$ cat src/rtl/serial_alu_seq_if.sv
`default_nettype none
// ============================================================================
// Module   : serial_alu_seq_if
// Purpose  : Request/response bundle between an operand source and serial_alu_seq.
// Revision : 1.0 - initial release
// ============================================================================
interface serial_alu_seq_if #(
  parameter int WIDTH = 16
);
  logic             start;
  logic [2:0]       op;
  logic [WIDTH-1:0] a;
  logic [WIDTH-1:0] b;
  logic             busy;
  logic             done;
  logic [WIDTH-1:0] result;
  logic             cout;
  logic             overflow;
  logic             zero;
  logic             err;

  modport master (
    output start, op, a, b,
    input  busy, done, result, cout, overflow, zero, err
  );

  modport slave (
    input  start, op, a, b,
    output busy, done, result, cout, overflow, zero, err
  );
endinterface
`default_nettype wire

$ cat src/rtl/serial_alu_seq.sv
`default_nettype none
// ============================================================================
// Module   : serial_alu_seq
// Purpose  : Digit-serial ADD/SUB/AND/OR/XOR unit, DIGIT bits per cycle with
//            start/busy/done handshake. Optional macro ALU_SAT_EN enables
//            signed saturation of overflowing ADD/SUB results.
// Revision : 1.0 - initial release
// ============================================================================
module serial_alu_seq #(
  parameter int WIDTH = 16,
  parameter int DIGIT = 4
) (
  input  logic              clk,
  input  logic              rst,
  serial_alu_seq_if.slave   bus
);

  localparam int c_ndig = WIDTH / DIGIT;
  localparam int c_cw   = (c_ndig > 1) ? $clog2(c_ndig) : 1;
  localparam logic [c_cw-1:0] c_last = c_cw'(c_ndig - 1);

  localparam logic [2:0] c_op_add = 3'b000;
  localparam logic [2:0] c_op_sub = 3'b001;
  localparam logic [2:0] c_op_and = 3'b010;
  localparam logic [2:0] c_op_or  = 3'b011;
  localparam logic [2:0] c_op_xor = 3'b100;

`ifdef ALU_SAT_EN
  localparam logic [WIDTH-1:0] c_sat_neg = WIDTH'(1) << (WIDTH - 1);
  localparam logic [WIDTH-1:0] c_sat_pos = ~c_sat_neg;
`endif

  if ((DIGIT < 1) || (DIGIT > WIDTH) || ((WIDTH % DIGIT) != 0)) begin : g_bad_cfg
    $error("serial_alu_seq: WIDTH must be a positive multiple of DIGIT");
  end

  typedef enum logic [1:0] {
    S_IDLE = 2'd0,
    S_RUN  = 2'd1,
    S_DONE = 2'd2
  } state_t;

  state_t           r_state;
  state_t           w_next;
  logic [WIDTH-1:0] r_a;
  logic [WIDTH-1:0] r_b;
  logic [WIDTH-1:0] r_acc;
  logic [WIDTH-1:0] r_result;
  logic [2:0]       r_op;
  logic             r_carry;
  logic [c_cw-1:0]  r_cnt;
  logic             r_cout;
  logic             r_ovf;
  logic             r_zero;
  logic             r_err;

  logic [DIGIT-1:0] w_bd;
  logic [DIGIT-1:0] w_sum;
  logic [DIGIT-1:0] w_digit;
  logic [WIDTH-1:0] w_acc_next;
  logic [WIDTH-1:0] w_final;
  logic             w_cin_msb;
  logic             w_cout_dig;
  logic             w_ovf;
  logic             w_arith;
  logic             w_reserved;
  logic             w_last;

  assign w_arith    = (r_op == c_op_add) || (r_op == c_op_sub);
  assign w_reserved = (r_op > c_op_xor);
  assign w_last     = (r_cnt == c_last);

  always_ff @(posedge clk or posedge rst) begin
    if (rst) begin
      r_state <= S_IDLE;
    end else begin
      r_state <= w_next;
    end
  end

  always_comb begin
    w_next = r_state;
    case (r_state)
      S_IDLE:  if (bus.start) w_next = S_RUN;
      S_RUN:   if (w_last) w_next = S_DONE;
      S_DONE:  w_next = S_IDLE;
      default: w_next = S_IDLE;
    endcase
  end

  // Ripple across one digit; the carry entering the digit's top bit is kept
  // because on the final digit it is the carry into the word MSB.
  always_comb begin : p_digit
    logic v_rc;
    w_bd       = (r_op == c_op_sub) ? ~r_b[DIGIT-1:0] : r_b[DIGIT-1:0];
    w_sum      = '0;
    w_cin_msb  = r_carry;
    v_rc       = r_carry;
    for (int i = 0; i < DIGIT; i++) begin
      w_sum[i] = r_a[i] ^ w_bd[i] ^ v_rc;
      if (i == DIGIT - 1) w_cin_msb = v_rc;
      v_rc = (r_a[i] & w_bd[i]) | (v_rc & (r_a[i] ^ w_bd[i]));
    end
    w_cout_dig = v_rc;
    w_ovf      = w_cin_msb ^ w_cout_dig;
    case (r_op)
      c_op_add, c_op_sub: w_digit = w_sum;
      c_op_and:           w_digit = r_a[DIGIT-1:0] & r_b[DIGIT-1:0];
      c_op_or:            w_digit = r_a[DIGIT-1:0] | r_b[DIGIT-1:0];
      c_op_xor:           w_digit = r_a[DIGIT-1:0] ^ r_b[DIGIT-1:0];
      default:            w_digit = '0;
    endcase
  end

  // New digit enters at the top; after the last digit the word is in order.
  assign w_acc_next = WIDTH'({w_digit, r_acc} >> DIGIT);

  always_comb begin
    w_final = w_acc_next;
`ifdef ALU_SAT_EN
    if (w_arith && w_ovf) begin
      w_final = w_cin_msb ? c_sat_pos : c_sat_neg;
    end
`endif
  end

  always_ff @(posedge clk or posedge rst) begin
    if (rst) begin
      r_a      <= '0;
      r_b      <= '0;
      r_acc    <= '0;
      r_op     <= '0;
      r_carry  <= 1'b0;
      r_cnt    <= '0;
      r_result <= '0;
      r_cout   <= 1'b0;
      r_ovf    <= 1'b0;
      r_zero   <= 1'b1;
      r_err    <= 1'b0;
    end else begin
      case (r_state)
        S_IDLE: begin
          if (bus.start) begin
            r_a     <= bus.a;
            r_b     <= bus.b;
            r_op    <= bus.op;
            r_carry <= (bus.op == c_op_sub);
            r_cnt   <= '0;
            r_acc   <= '0;
          end
        end
        S_RUN: begin
          r_acc   <= w_acc_next;
          r_a     <= r_a >> DIGIT;
          r_b     <= r_b >> DIGIT;
          r_carry <= w_cout_dig;
          r_cnt   <= r_cnt + c_cw'(1);
          if (w_last) begin
            r_result <= w_final;
            r_cout   <= w_arith & w_cout_dig;
            r_ovf    <= w_arith & w_ovf;
            r_zero   <= (w_final == '0);
            r_err    <= w_reserved;
          end
        end
        default: ;
      endcase
    end
  end

  assign bus.busy     = (r_state != S_IDLE);
  assign bus.done     = (r_state == S_DONE);
  assign bus.result   = r_result;
  assign bus.cout     = r_cout;
  assign bus.overflow = r_ovf;
  assign bus.zero     = r_zero;
  assign bus.err      = r_err;

endmodule
`default_nettype wire

$ cat src/flat_wrapper.sv
// flat-port wrapper written by rule: the top's interface ports become plain ports
module serial_alu_seq_flat 
#(
  parameter int WIDTH = 16,
  parameter int DIGIT = 4
)
  (clk, rst, bus_start, bus_op, bus_a, bus_b, bus_busy, bus_done, bus_result, bus_cout, bus_overflow, bus_zero, bus_err);
  serial_alu_seq_if #(.WIDTH(WIDTH)) bus_i ();
  input  logic clk;
  input  logic rst;
  input wire logic [$bits(bus_i.start)-1:0] bus_start;
  input wire logic [$bits(bus_i.op)-1:0] bus_op;
  input wire logic [$bits(bus_i.a)-1:0] bus_a;
  input wire logic [$bits(bus_i.b)-1:0] bus_b;
  output wire logic [$bits(bus_i.busy)-1:0] bus_busy;
  output wire logic [$bits(bus_i.done)-1:0] bus_done;
  output wire logic [$bits(bus_i.result)-1:0] bus_result;
  output wire logic [$bits(bus_i.cout)-1:0] bus_cout;
  output wire logic [$bits(bus_i.overflow)-1:0] bus_overflow;
  output wire logic [$bits(bus_i.zero)-1:0] bus_zero;
  output wire logic [$bits(bus_i.err)-1:0] bus_err;
  assign bus_i.start = bus_start;
  assign bus_i.op = bus_op;
  assign bus_i.a = bus_a;
  assign bus_i.b = bus_b;
  assign bus_busy = bus_i.busy;
  assign bus_done = bus_i.done;
  assign bus_result = bus_i.result;
  assign bus_cout = bus_i.cout;
  assign bus_overflow = bus_i.overflow;
  assign bus_zero = bus_i.zero;
  assign bus_err = bus_i.err;
  serial_alu_seq #(.WIDTH(WIDTH), .DIGIT(DIGIT)) u_core (.clk(clk), .rst(rst), .bus(bus_i));
endmodule
$ cat config.mk
export PLATFORM = asap7
export DESIGN_NAME = serial_alu_seq_flat
export DESIGN_NICKNAME = d
export VERILOG_FILES = /design/src/rtl/serial_alu_seq_if.sv /design/src/rtl/serial_alu_seq.sv /design/src/flat_wrapper.sv
export SDC_FILE = /design/constraint.sdc
export NUM_CORES = 1
export LEC_CHECK = 0
export ABC_AREA = 1
export ABC_CLOCK_PERIOD_IN_PS = 1180
export BUFFER_PORTS_ARGS = -buffer_cell BUFx4_ASAP7_75t_R
export CORE_ASPECT_RATIO = 1.75
export CORE_MARGIN = 3
export CORE_UTILIZATION = 36
export CORNER = WC
export DETAILED_ROUTE_END_ITERATION = 7
export HOLD_SLACK_MARGIN = 10.0
export PLACE_DENSITY = 0.59
export SYNTH_ARGS = -nofsm -noshare
export SYNTH_HDL_FRONTEND = slang
export SYNTH_SLANG_ARGS = --single-unit
export TNS_END_PERCENT = 50
$ cat constraint.sdc
# times in ps, capacitances in fF
create_clock -name clk -period 1180 [get_ports clk]
set_clock_uncertainty 20 [all_clocks]
set_input_delay 236 -clock clk [delete_from_list [all_inputs] [get_ports clk]]
set_output_delay 236 -clock clk [all_outputs]
set_load 2 [all_outputs]
==> flow_summary.ini, run 1 <==
[drt]
drt-vias-per-instance = 5.70
remaining_drc_errors = 0
routed-via-count = 3468
dr_wl_m4_um = 142
postRouteWirelength_um = 1120
dr_wl_m3_um = 564
detail_route.wl_per_cell_um = 1.85
drt-initial-drc-count = 28
wl_m2_um = 360
detail_route.first_pass.iterations = 3
ant_nets = 0

[logic_synthesis]
synth-warning-count = 1
synth_top_cell_by_area = DFFASRHQNx1_ASAP7_75t_R
yosys.cell_count.top_type = DFFASRHQNx1_ASAP7_75t_R
synthTopCellsByCount = DFFASRHQNx1_ASAP7_75t_R (72), INVx1_ASAP7_75t_R (44), NOR2x1_ASAP7_75t_R (44), AO21x1_ASAP7_75t_R (42), AOI21x1_ASAP7_75t_R (26)
synth.lib_cells_used.distinct = 25
synth_largest_type_area_fraction_pct = 50.1
post_synth_inst_count = 361
synth_area_leaders = DFFASRHQNx1_ASAP7_75t_R (50%), NOR2x1_ASAP7_75t_R (7.1%), AO21x1_ASAP7_75t_R (6.7%)
async_reset_ff_share_pct = 100
dominantRegCellSynth = DFFASRHQNx1_ASAP7_75t_R
ys_seq_elements = 72
mappedNetlistArea_um2 = 54.4
synthesis.area_per_instance_um2 = 0.151
synth.yosys.seq_area_share_pct = 50.1

[cells_and_area]
insertedDiodeCount = 0
multi_input_area_um2 = 23.3
n_fill_cell = 772
stdcell_area_um2 = 67.6
area_delta_synth_final_pct = 24.2
num-nets-final = 528
regArea_um2 = 27.3
drive_above_1_share_pct = 24.5

[pwr]
total_power_w = 0.000334
power.switching_fraction_pct = 42.3
p_comb_share_pct = 53.5
power.share.clock_pct = 12.2
pwr_density_cell_nw_per_um2 = 4940
cellInternalPower_w = 0.000192
switchingPower_w = 0.000141
seq_power_share_pct = 34.2
leakage_component_of_the_power_nw = 614
peakVddDrop_mv = 1.57

[clock_network]
numClockSinks = 72
cts_resized = 0
clk_pin_slew_worst_setup_hold_paths_ps = 31
tritoncts = built
cts.repair_timing.setup_buffer_count = 0
cts_hold_repair.buffers = 0
htreeDepth = 3
cts_made_buffers = 9
insertion_delay_ps = 91
root_buffer = BUFx4_ASAP7_75t_R
clk_path_buf_depth = 2

[sta]
timing_hold_violations_final = 0
timing.max_slew.rel_slack_pct = 28.0
rsz0062_at_grt = no
slew_viol_final = 0
finalSetupViolCount = 0
tmin_final_ps = 782
timing.setup.tns_ps = 0
fmaxAchievable_mhz = 1280
post-route-period-util_pct = 66.3
timing_worst_slew_pin_value_ps = 230

[global_route]
first_global_vias = 3344
grt_pass1_wl_um = 1780
pin_count_of_the_biggest_net_entering_global_routing = 46
total_routing_usage_reported_by_global_routing_pct = 4.11
total_global_routing_overflow = 0

[setup_path]
crit_path_end_kind = flip-flop
worstRegToRegCells = 14
reg2reg_setup_slack_ps = 398
critPathRequiredTime_ps = 1222
critical_path.max_fanout = 4
timing.rr.start = u_core.r_op[0]
arrival_ps = 824
worst_r2r_endpoint = u_core.bus.zero
worst_setup_path_start_kind = flip-flop
setup.worst_path.class = reg -> reg

[hold_path]
min_delay_path_depth = 1
worstHoldEndpoint = u_core.bus.overflow
timing.hold.worst.class = reg -> reg
min_from = u_core.bus.overflow

[die]
chipHeight_um = 22.3
io-pin-count = 60
initial_core_util_pct = 37.0
die_area_um2 = 341
floorplan.die.width_um = 15.3
placementRows = 59
core_region_area_um2 = 147

[outcome]
status = finished clean

[placed_design]
finalWeightedCongestion = 0.510
dpl_wire_length_um = 865
buffer_ports.inserted = 59
dpl_cell_area_um2 = 65.7

[run]
drv_cap = 0
## state kept, by name, summed over array words and instances, names as in the netlist
| signal | count |
|---|---|
| u_core.r_acc | 12 |
| u_core.r_carry | 1 |
| u_core.r_a | 16 |
| u_core.r_state | 2 |
| u_core.bus.zero | 1 |
| u_core.r_cnt | 2 |
| u_core.bus.result | 16 |
| u_core.bus.cout | 1 |
| u_core.bus.err | 1 |
| u_core.r_b | 16 |
| u_core.r_op | 3 |
| u_core.bus.overflow | 1 |
## final cells by class
type / instances / share of cell area (%)
Clock buffer: 14 / 2.63
Clock inverter: 1 / 0.108
Inverter: 47 / 3.26
Multi-Input combinational cell: 221 / 34.5
Sequential cell: 72 / 40.4
Tap cell: 118 / 5.09
Tie cell: 72 / 4.66
Timing Repair Buffer: 63 / 9.34
## kinds of logic (layout without fill, tap and decap cells)
logic type	Yosys count	after routing	synth area share (%)
AOI/OAI and AO/OA	111	111	22.5
xor gates and xnor gates	5	5	1.47
adders and majority gates	4	4	1.50
buffers and inverters	67	125	6.94
DFF	72	72	50.1
other	1	72	0.0803
and+or+nand+nor	101	101	17.4
## cell usage in the layout (no fill, tap or decap), types with 4 or more instances in the layout
cell	instances
NAND2x1_ASAP7_75t_R	23
AOI21x1_ASAP7_75t_R	26
NOR2x1_ASAP7_75t_R	44
AO21x1_ASAP7_75t_R	41
INVx1_ASAP7_75t_R	41
OAI21x1_ASAP7_75t_R	14
NAND3x1_ASAP7_75t_R	6
FAx1_ASAP7_75t_R	4
BUFx4_ASAP7_75t_R	68
TIEHIx1_ASAP7_75t_R	72
BUFx2_ASAP7_75t_R	5
DFFASRHQNx1_ASAP7_75t_R	72
XOR2x2_ASAP7_75t_R	5
OAI22x1_ASAP7_75t_R	14
AO22x1_ASAP7_75t_R	8
AND2x2_ASAP7_75t_R	21
OA211x2_ASAP7_75t_R	7
## per-layer routing
metal	GRT usage (%)	vias to the layer above	share of wire (%)
M4	2.89	40	13
M1	-	1338	-
M7	0	-	0
M3	8.21	135	50
M5	1.68	0	4.9
M6	0	0	0
M2	7.40	1955	32
## worst max-delay path, cell delays in order, from the launching register on
cell	delay [ps]
DFFASRHQNx1_ASAP7_75t_R	122
INVx1_ASAP7_75t_R	44
AND3x1_ASAP7_75t_R	65
XOR2x2_ASAP7_75t_R	54
FAx1_ASAP7_75t_R	34
INVx1_ASAP7_75t_R	33
FAx1_ASAP7_75t_R	39
INVx1_ASAP7_75t_R	32
FAx1_ASAP7_75t_R	64
FAx1_ASAP7_75t_R	102
OR3x1_ASAP7_75t_R	44
OAI21x1_ASAP7_75t_R	21
AOI21x1_ASAP7_75t_R	37
NAND2x1_ASAP7_75t_R	22
OAI21x1_ASAP7_75t_R	20
## how the worst max path moves through the flow
| stage | from | end | slack, ps |
|---|---|---|---|
| after floorplan | u_core.r_op[0] | u_core.bus.zero | 441 |
| after global placement | u_core.r_op[0] | u_core.bus.zero | 407 |
| after detailed placement | u_core.r_op[0] | u_core.bus.zero | 398 |
| after CTS | u_core.r_op[0] | u_core.bus.zero | 393 |
| after global routing | u_core.r_op[0] | u_core.bus.zero | 357 |
| final | u_core.r_op[0] | u_core.bus.zero | 398 |
## power by group through the flow
stage	clock (W)	sequential [W]	combinational (W)
detailed placement	0	0.000116	0.000181
floorplan	0	0.000111	0.000158
global route	0.0000434	0.000116	0.000191
CTS	0.0000414	0.000115	0.000182
finish	0.0000407	0.000114	0.000179
global placement	0	0.000116	0.000180
## per-stage QoR
stage               setup WS [ps]  hold WS [ps]  utilization, %  std cells
floorplan                     441          59.5               -        432
global placement              407          63.2            44.7        593
detailed placement            398          63.9            44.7        593
CTS                           393          63.6            46.0        608
global route                  357          68.5            46.0        608
finish                        398          63.9            46.0        608
Power figures use the tool's default switching activity.
==> run 2, diff against run 1 <==
ABC_CLOCK_PERIOD_IN_PS = 720   (was 1180)
clock period = 720 ps   (was 1180 ps; I/O delays follow)
==> run 2 against run 1 <==
  * Global-route usage barely moved
  * Clock power up 66%
  * Cell count is 1.8% higher
  * Hold slack better by 3.7 ps
  * Sequential power rose by 61%
  * Combinational power rose by 73%
  * First-iteration DRC count grew to 3.1 times the previous value
  * Via count is essentially flat
  * Total power up 68%
  * Routed wire length up 1.2%
  * Largest cell class unchanged
==> flow_summary.ini, run 2 (same netlist as run 1, synthesis figures left out) <==
[setup_path]
arrival_ps = 735
critical_path.most_common_cell = FAx1_ASAP7_75t_R
slowest_delay_ps = 103
reg2reg_setup_slack_ps = 20
worstRegToRegCells = 14
crit_path_end_kind = flip-flop
worst_r2r_endpoint = u_core.bus.result[15]
timing.critical_path.cells = INVx2 > AND3x4 > XOR2x2 > FAx1 > INVx1 > FAx1 > INVx1 > FAx1 > FAx1 > OR3x1 > OAI21x1 > AOI21x1 > BUFx3 > OAI21x1
worst_setup_path_start_kind = flip-flop
critical_path.max_fanout = 3
setup.worst_path.class = reg -> reg
worst_path_max_delay_cell = DFFASRHQNx1_ASAP7_75t_R
critPathRequiredTime_ps = 755
timing.rr.start = u_core.r_op[0]

[drt]
drt-initial-drc-count = 86
detail_route.wl_per_cell_um = 1.84
ant_nets = 0
remaining_drc_errors = 0
dr_wl_m4_um = 143
drt-vias-per-instance = 5.60
detail_route.first_pass.iterations = 2
routed-via-count = 3469
dr_wl_m3_um = 582
wl_m2_um = 349
postRouteWirelength_um = 1140

[global_route]
grt_pass1_wl_um = 1810
pin_count_of_the_biggest_net_entering_global_routing = 48
total_routing_usage_reported_by_global_routing_pct = 4.14
total_global_routing_overflow = 0
first_global_vias = 3433

[sta]
finalSetupViolCount = 0
fmaxAchievable_mhz = 1430
timing_hold_violations_final = 0
timing.max_slew.rel_slack_pct = 29.1
slew_viol_final = 0
post-route-period-util_pct = 97.2
timing_worst_slew_pin_value_ps = 227
tmin_final_ps = 700
rsz0062_at_grt = yes

[placed_design]
buffer_ports.inserted = 59
dpl_wire_length_um = 880
finalWeightedCongestion = 0.517
dpl_cell_area_um2 = 66.3

[die]
floorplan.die.width_um = 15.3
chipHeight_um = 22.3
placementRows = 59
die_area_um2 = 341
io-pin-count = 60
core_region_area_um2 = 147
initial_core_util_pct = 37.0

[clock_network]
cts_resized = 0
cts_made_buffers = 9
insertion_delay_ps = 92
cts_hold_repair.buffers = 0
root_buffer = BUFx4_ASAP7_75t_R
clk_path_buf_depth = 2
clk_pin_slew_worst_setup_hold_paths_ps = 35
htreeDepth = 3
tritoncts = built
numClockSinks = 72

[hold_path]
timing.hold.worst.class = reg -> reg
worstHoldEndpoint = u_core.bus.cout
min_from = u_core.bus.cout
min_delay_path_depth = 1

[cells_and_area]
drive_above_1_share_pct = 26.5
stdcell_area_um2 = 68.5
regArea_um2 = 27.3
n_fill_cell = 769
num-nets-final = 538
layout_common_cells = DFFASRHQNx1_ASAP7_75t_R (72), TIEHIx1_ASAP7_75t_R (72), BUFx4_ASAP7_75t_R (68)
multi_input_area_um2 = 23.5
insertedDiodeCount = 0
area_delta_synth_final_pct = 25.9

[outcome]
status = finished clean

[pwr]
total_power_w = 0.000560
leakage_component_of_the_power_nw = 629
pwr_density_cell_nw_per_um2 = 8170
peakVddDrop_mv = 2.63

[run]
drv_cap = 0
[run 2: changes by cell type in the layout (fill, tap and decap cells not counted), sizes merged]
| cell | previous run | this run |
|---|---|---|
| BUF | 77 | 88 |
[run 2: how the worst max path moves through the flow]
stage              startpoint                    end  cells after the start
2_1_floorplan  u_core.r_op[0]        u_core.bus.zero                     14
3_3_place_gp   u_core.r_op[0]        u_core.bus.zero                     14
3_5_place_dp   u_core.r_op[0]        u_core.bus.zero                     14
4_1_cts        u_core.r_op[0]        u_core.bus.zero                     14
5_1_grt        u_core.r_op[0]        u_core.bus.zero                     14
6_report       u_core.r_op[0]  u_core.bus.result[15]                     14
[run 2: cell type report]
cell class / count / area share, %
Inverter: 47 / 3.23
Timing Repair Buffer: 73 / 10.3
Tap cell: 118 / 5.02
Multi-Input combinational cell: 221 / 34.2
Sequential cell: 72 / 39.8
Clock buffer: 15 / 2.66
Tie cell: 72 / 4.59
Clock inverter: 1 / 0.106
[run 2: routing by layer]
layer	share of wire [%]	global-route usage, %	vias up
M3	51	8.44	143
M5	5.4	1.82	0
M7	0	0	-
M6	0	0	0
M2	31	7.18	1927
M1	-	-	1359
M4	13	2.87	40
[run 2: stage by stage]
| step | setup slack (ps) | std cells | setup TNS, ps | util, % | hold WS, ps |
|---|---|---|---|---|---|
| 2_1_floorplan | -1.30 | 432 | -1.30 | - | 59.5 |
| 3_3_place_gp | 11.3 | 598 | 0 | 45.0 | 66.4 |
| 3_5_place_dp | -6.60 | 598 | -6.60 | 45.0 | 67.4 |
| 4_1_cts | 8.20 | 615 | 0 | 46.4 | 66.6 |
| 5_1_grt | -12.3 | 619 | -24.5 | 46.6 | 65.0 |
| 6_report | 20.1 | 619 | 0 | 46.6 | 67.6 |
[run 2: report_power, final]
| group | switching, W | internal (W) | leakage [nW] | total (W) |
|---|---|---|---|---|
| logic | 0.000169 | 0.000139 | 435 | 0.000309 |
| registers | 0.0000354 | 0.000148 | 162 | 0.000184 |
| clock network | 0.0000310 | 0.0000364 | 32.9 | 0.0000675 |
[run 2: worst max-delay path: cells and delay by family, from the launching register on]
family	cells	cell delay (ps)
AO/OA/AOI/OAI	3	60
AND/OR/NAND/NOR	2	95
flip-flops	1	103
buffers and inverters	4	122
adder cells (fa/ha/maj)	4	219
XOR/XNOR	1	44
[run 2: timing repair]
item / 4_1_cts / 5_1_grt
setup buffers: 1 / 4
setup endpoints to repair: 1 / 2
pin swaps: 1 / 6
endpoints found under the hold margin: 0 / 0
gates cloned: 0 / 0
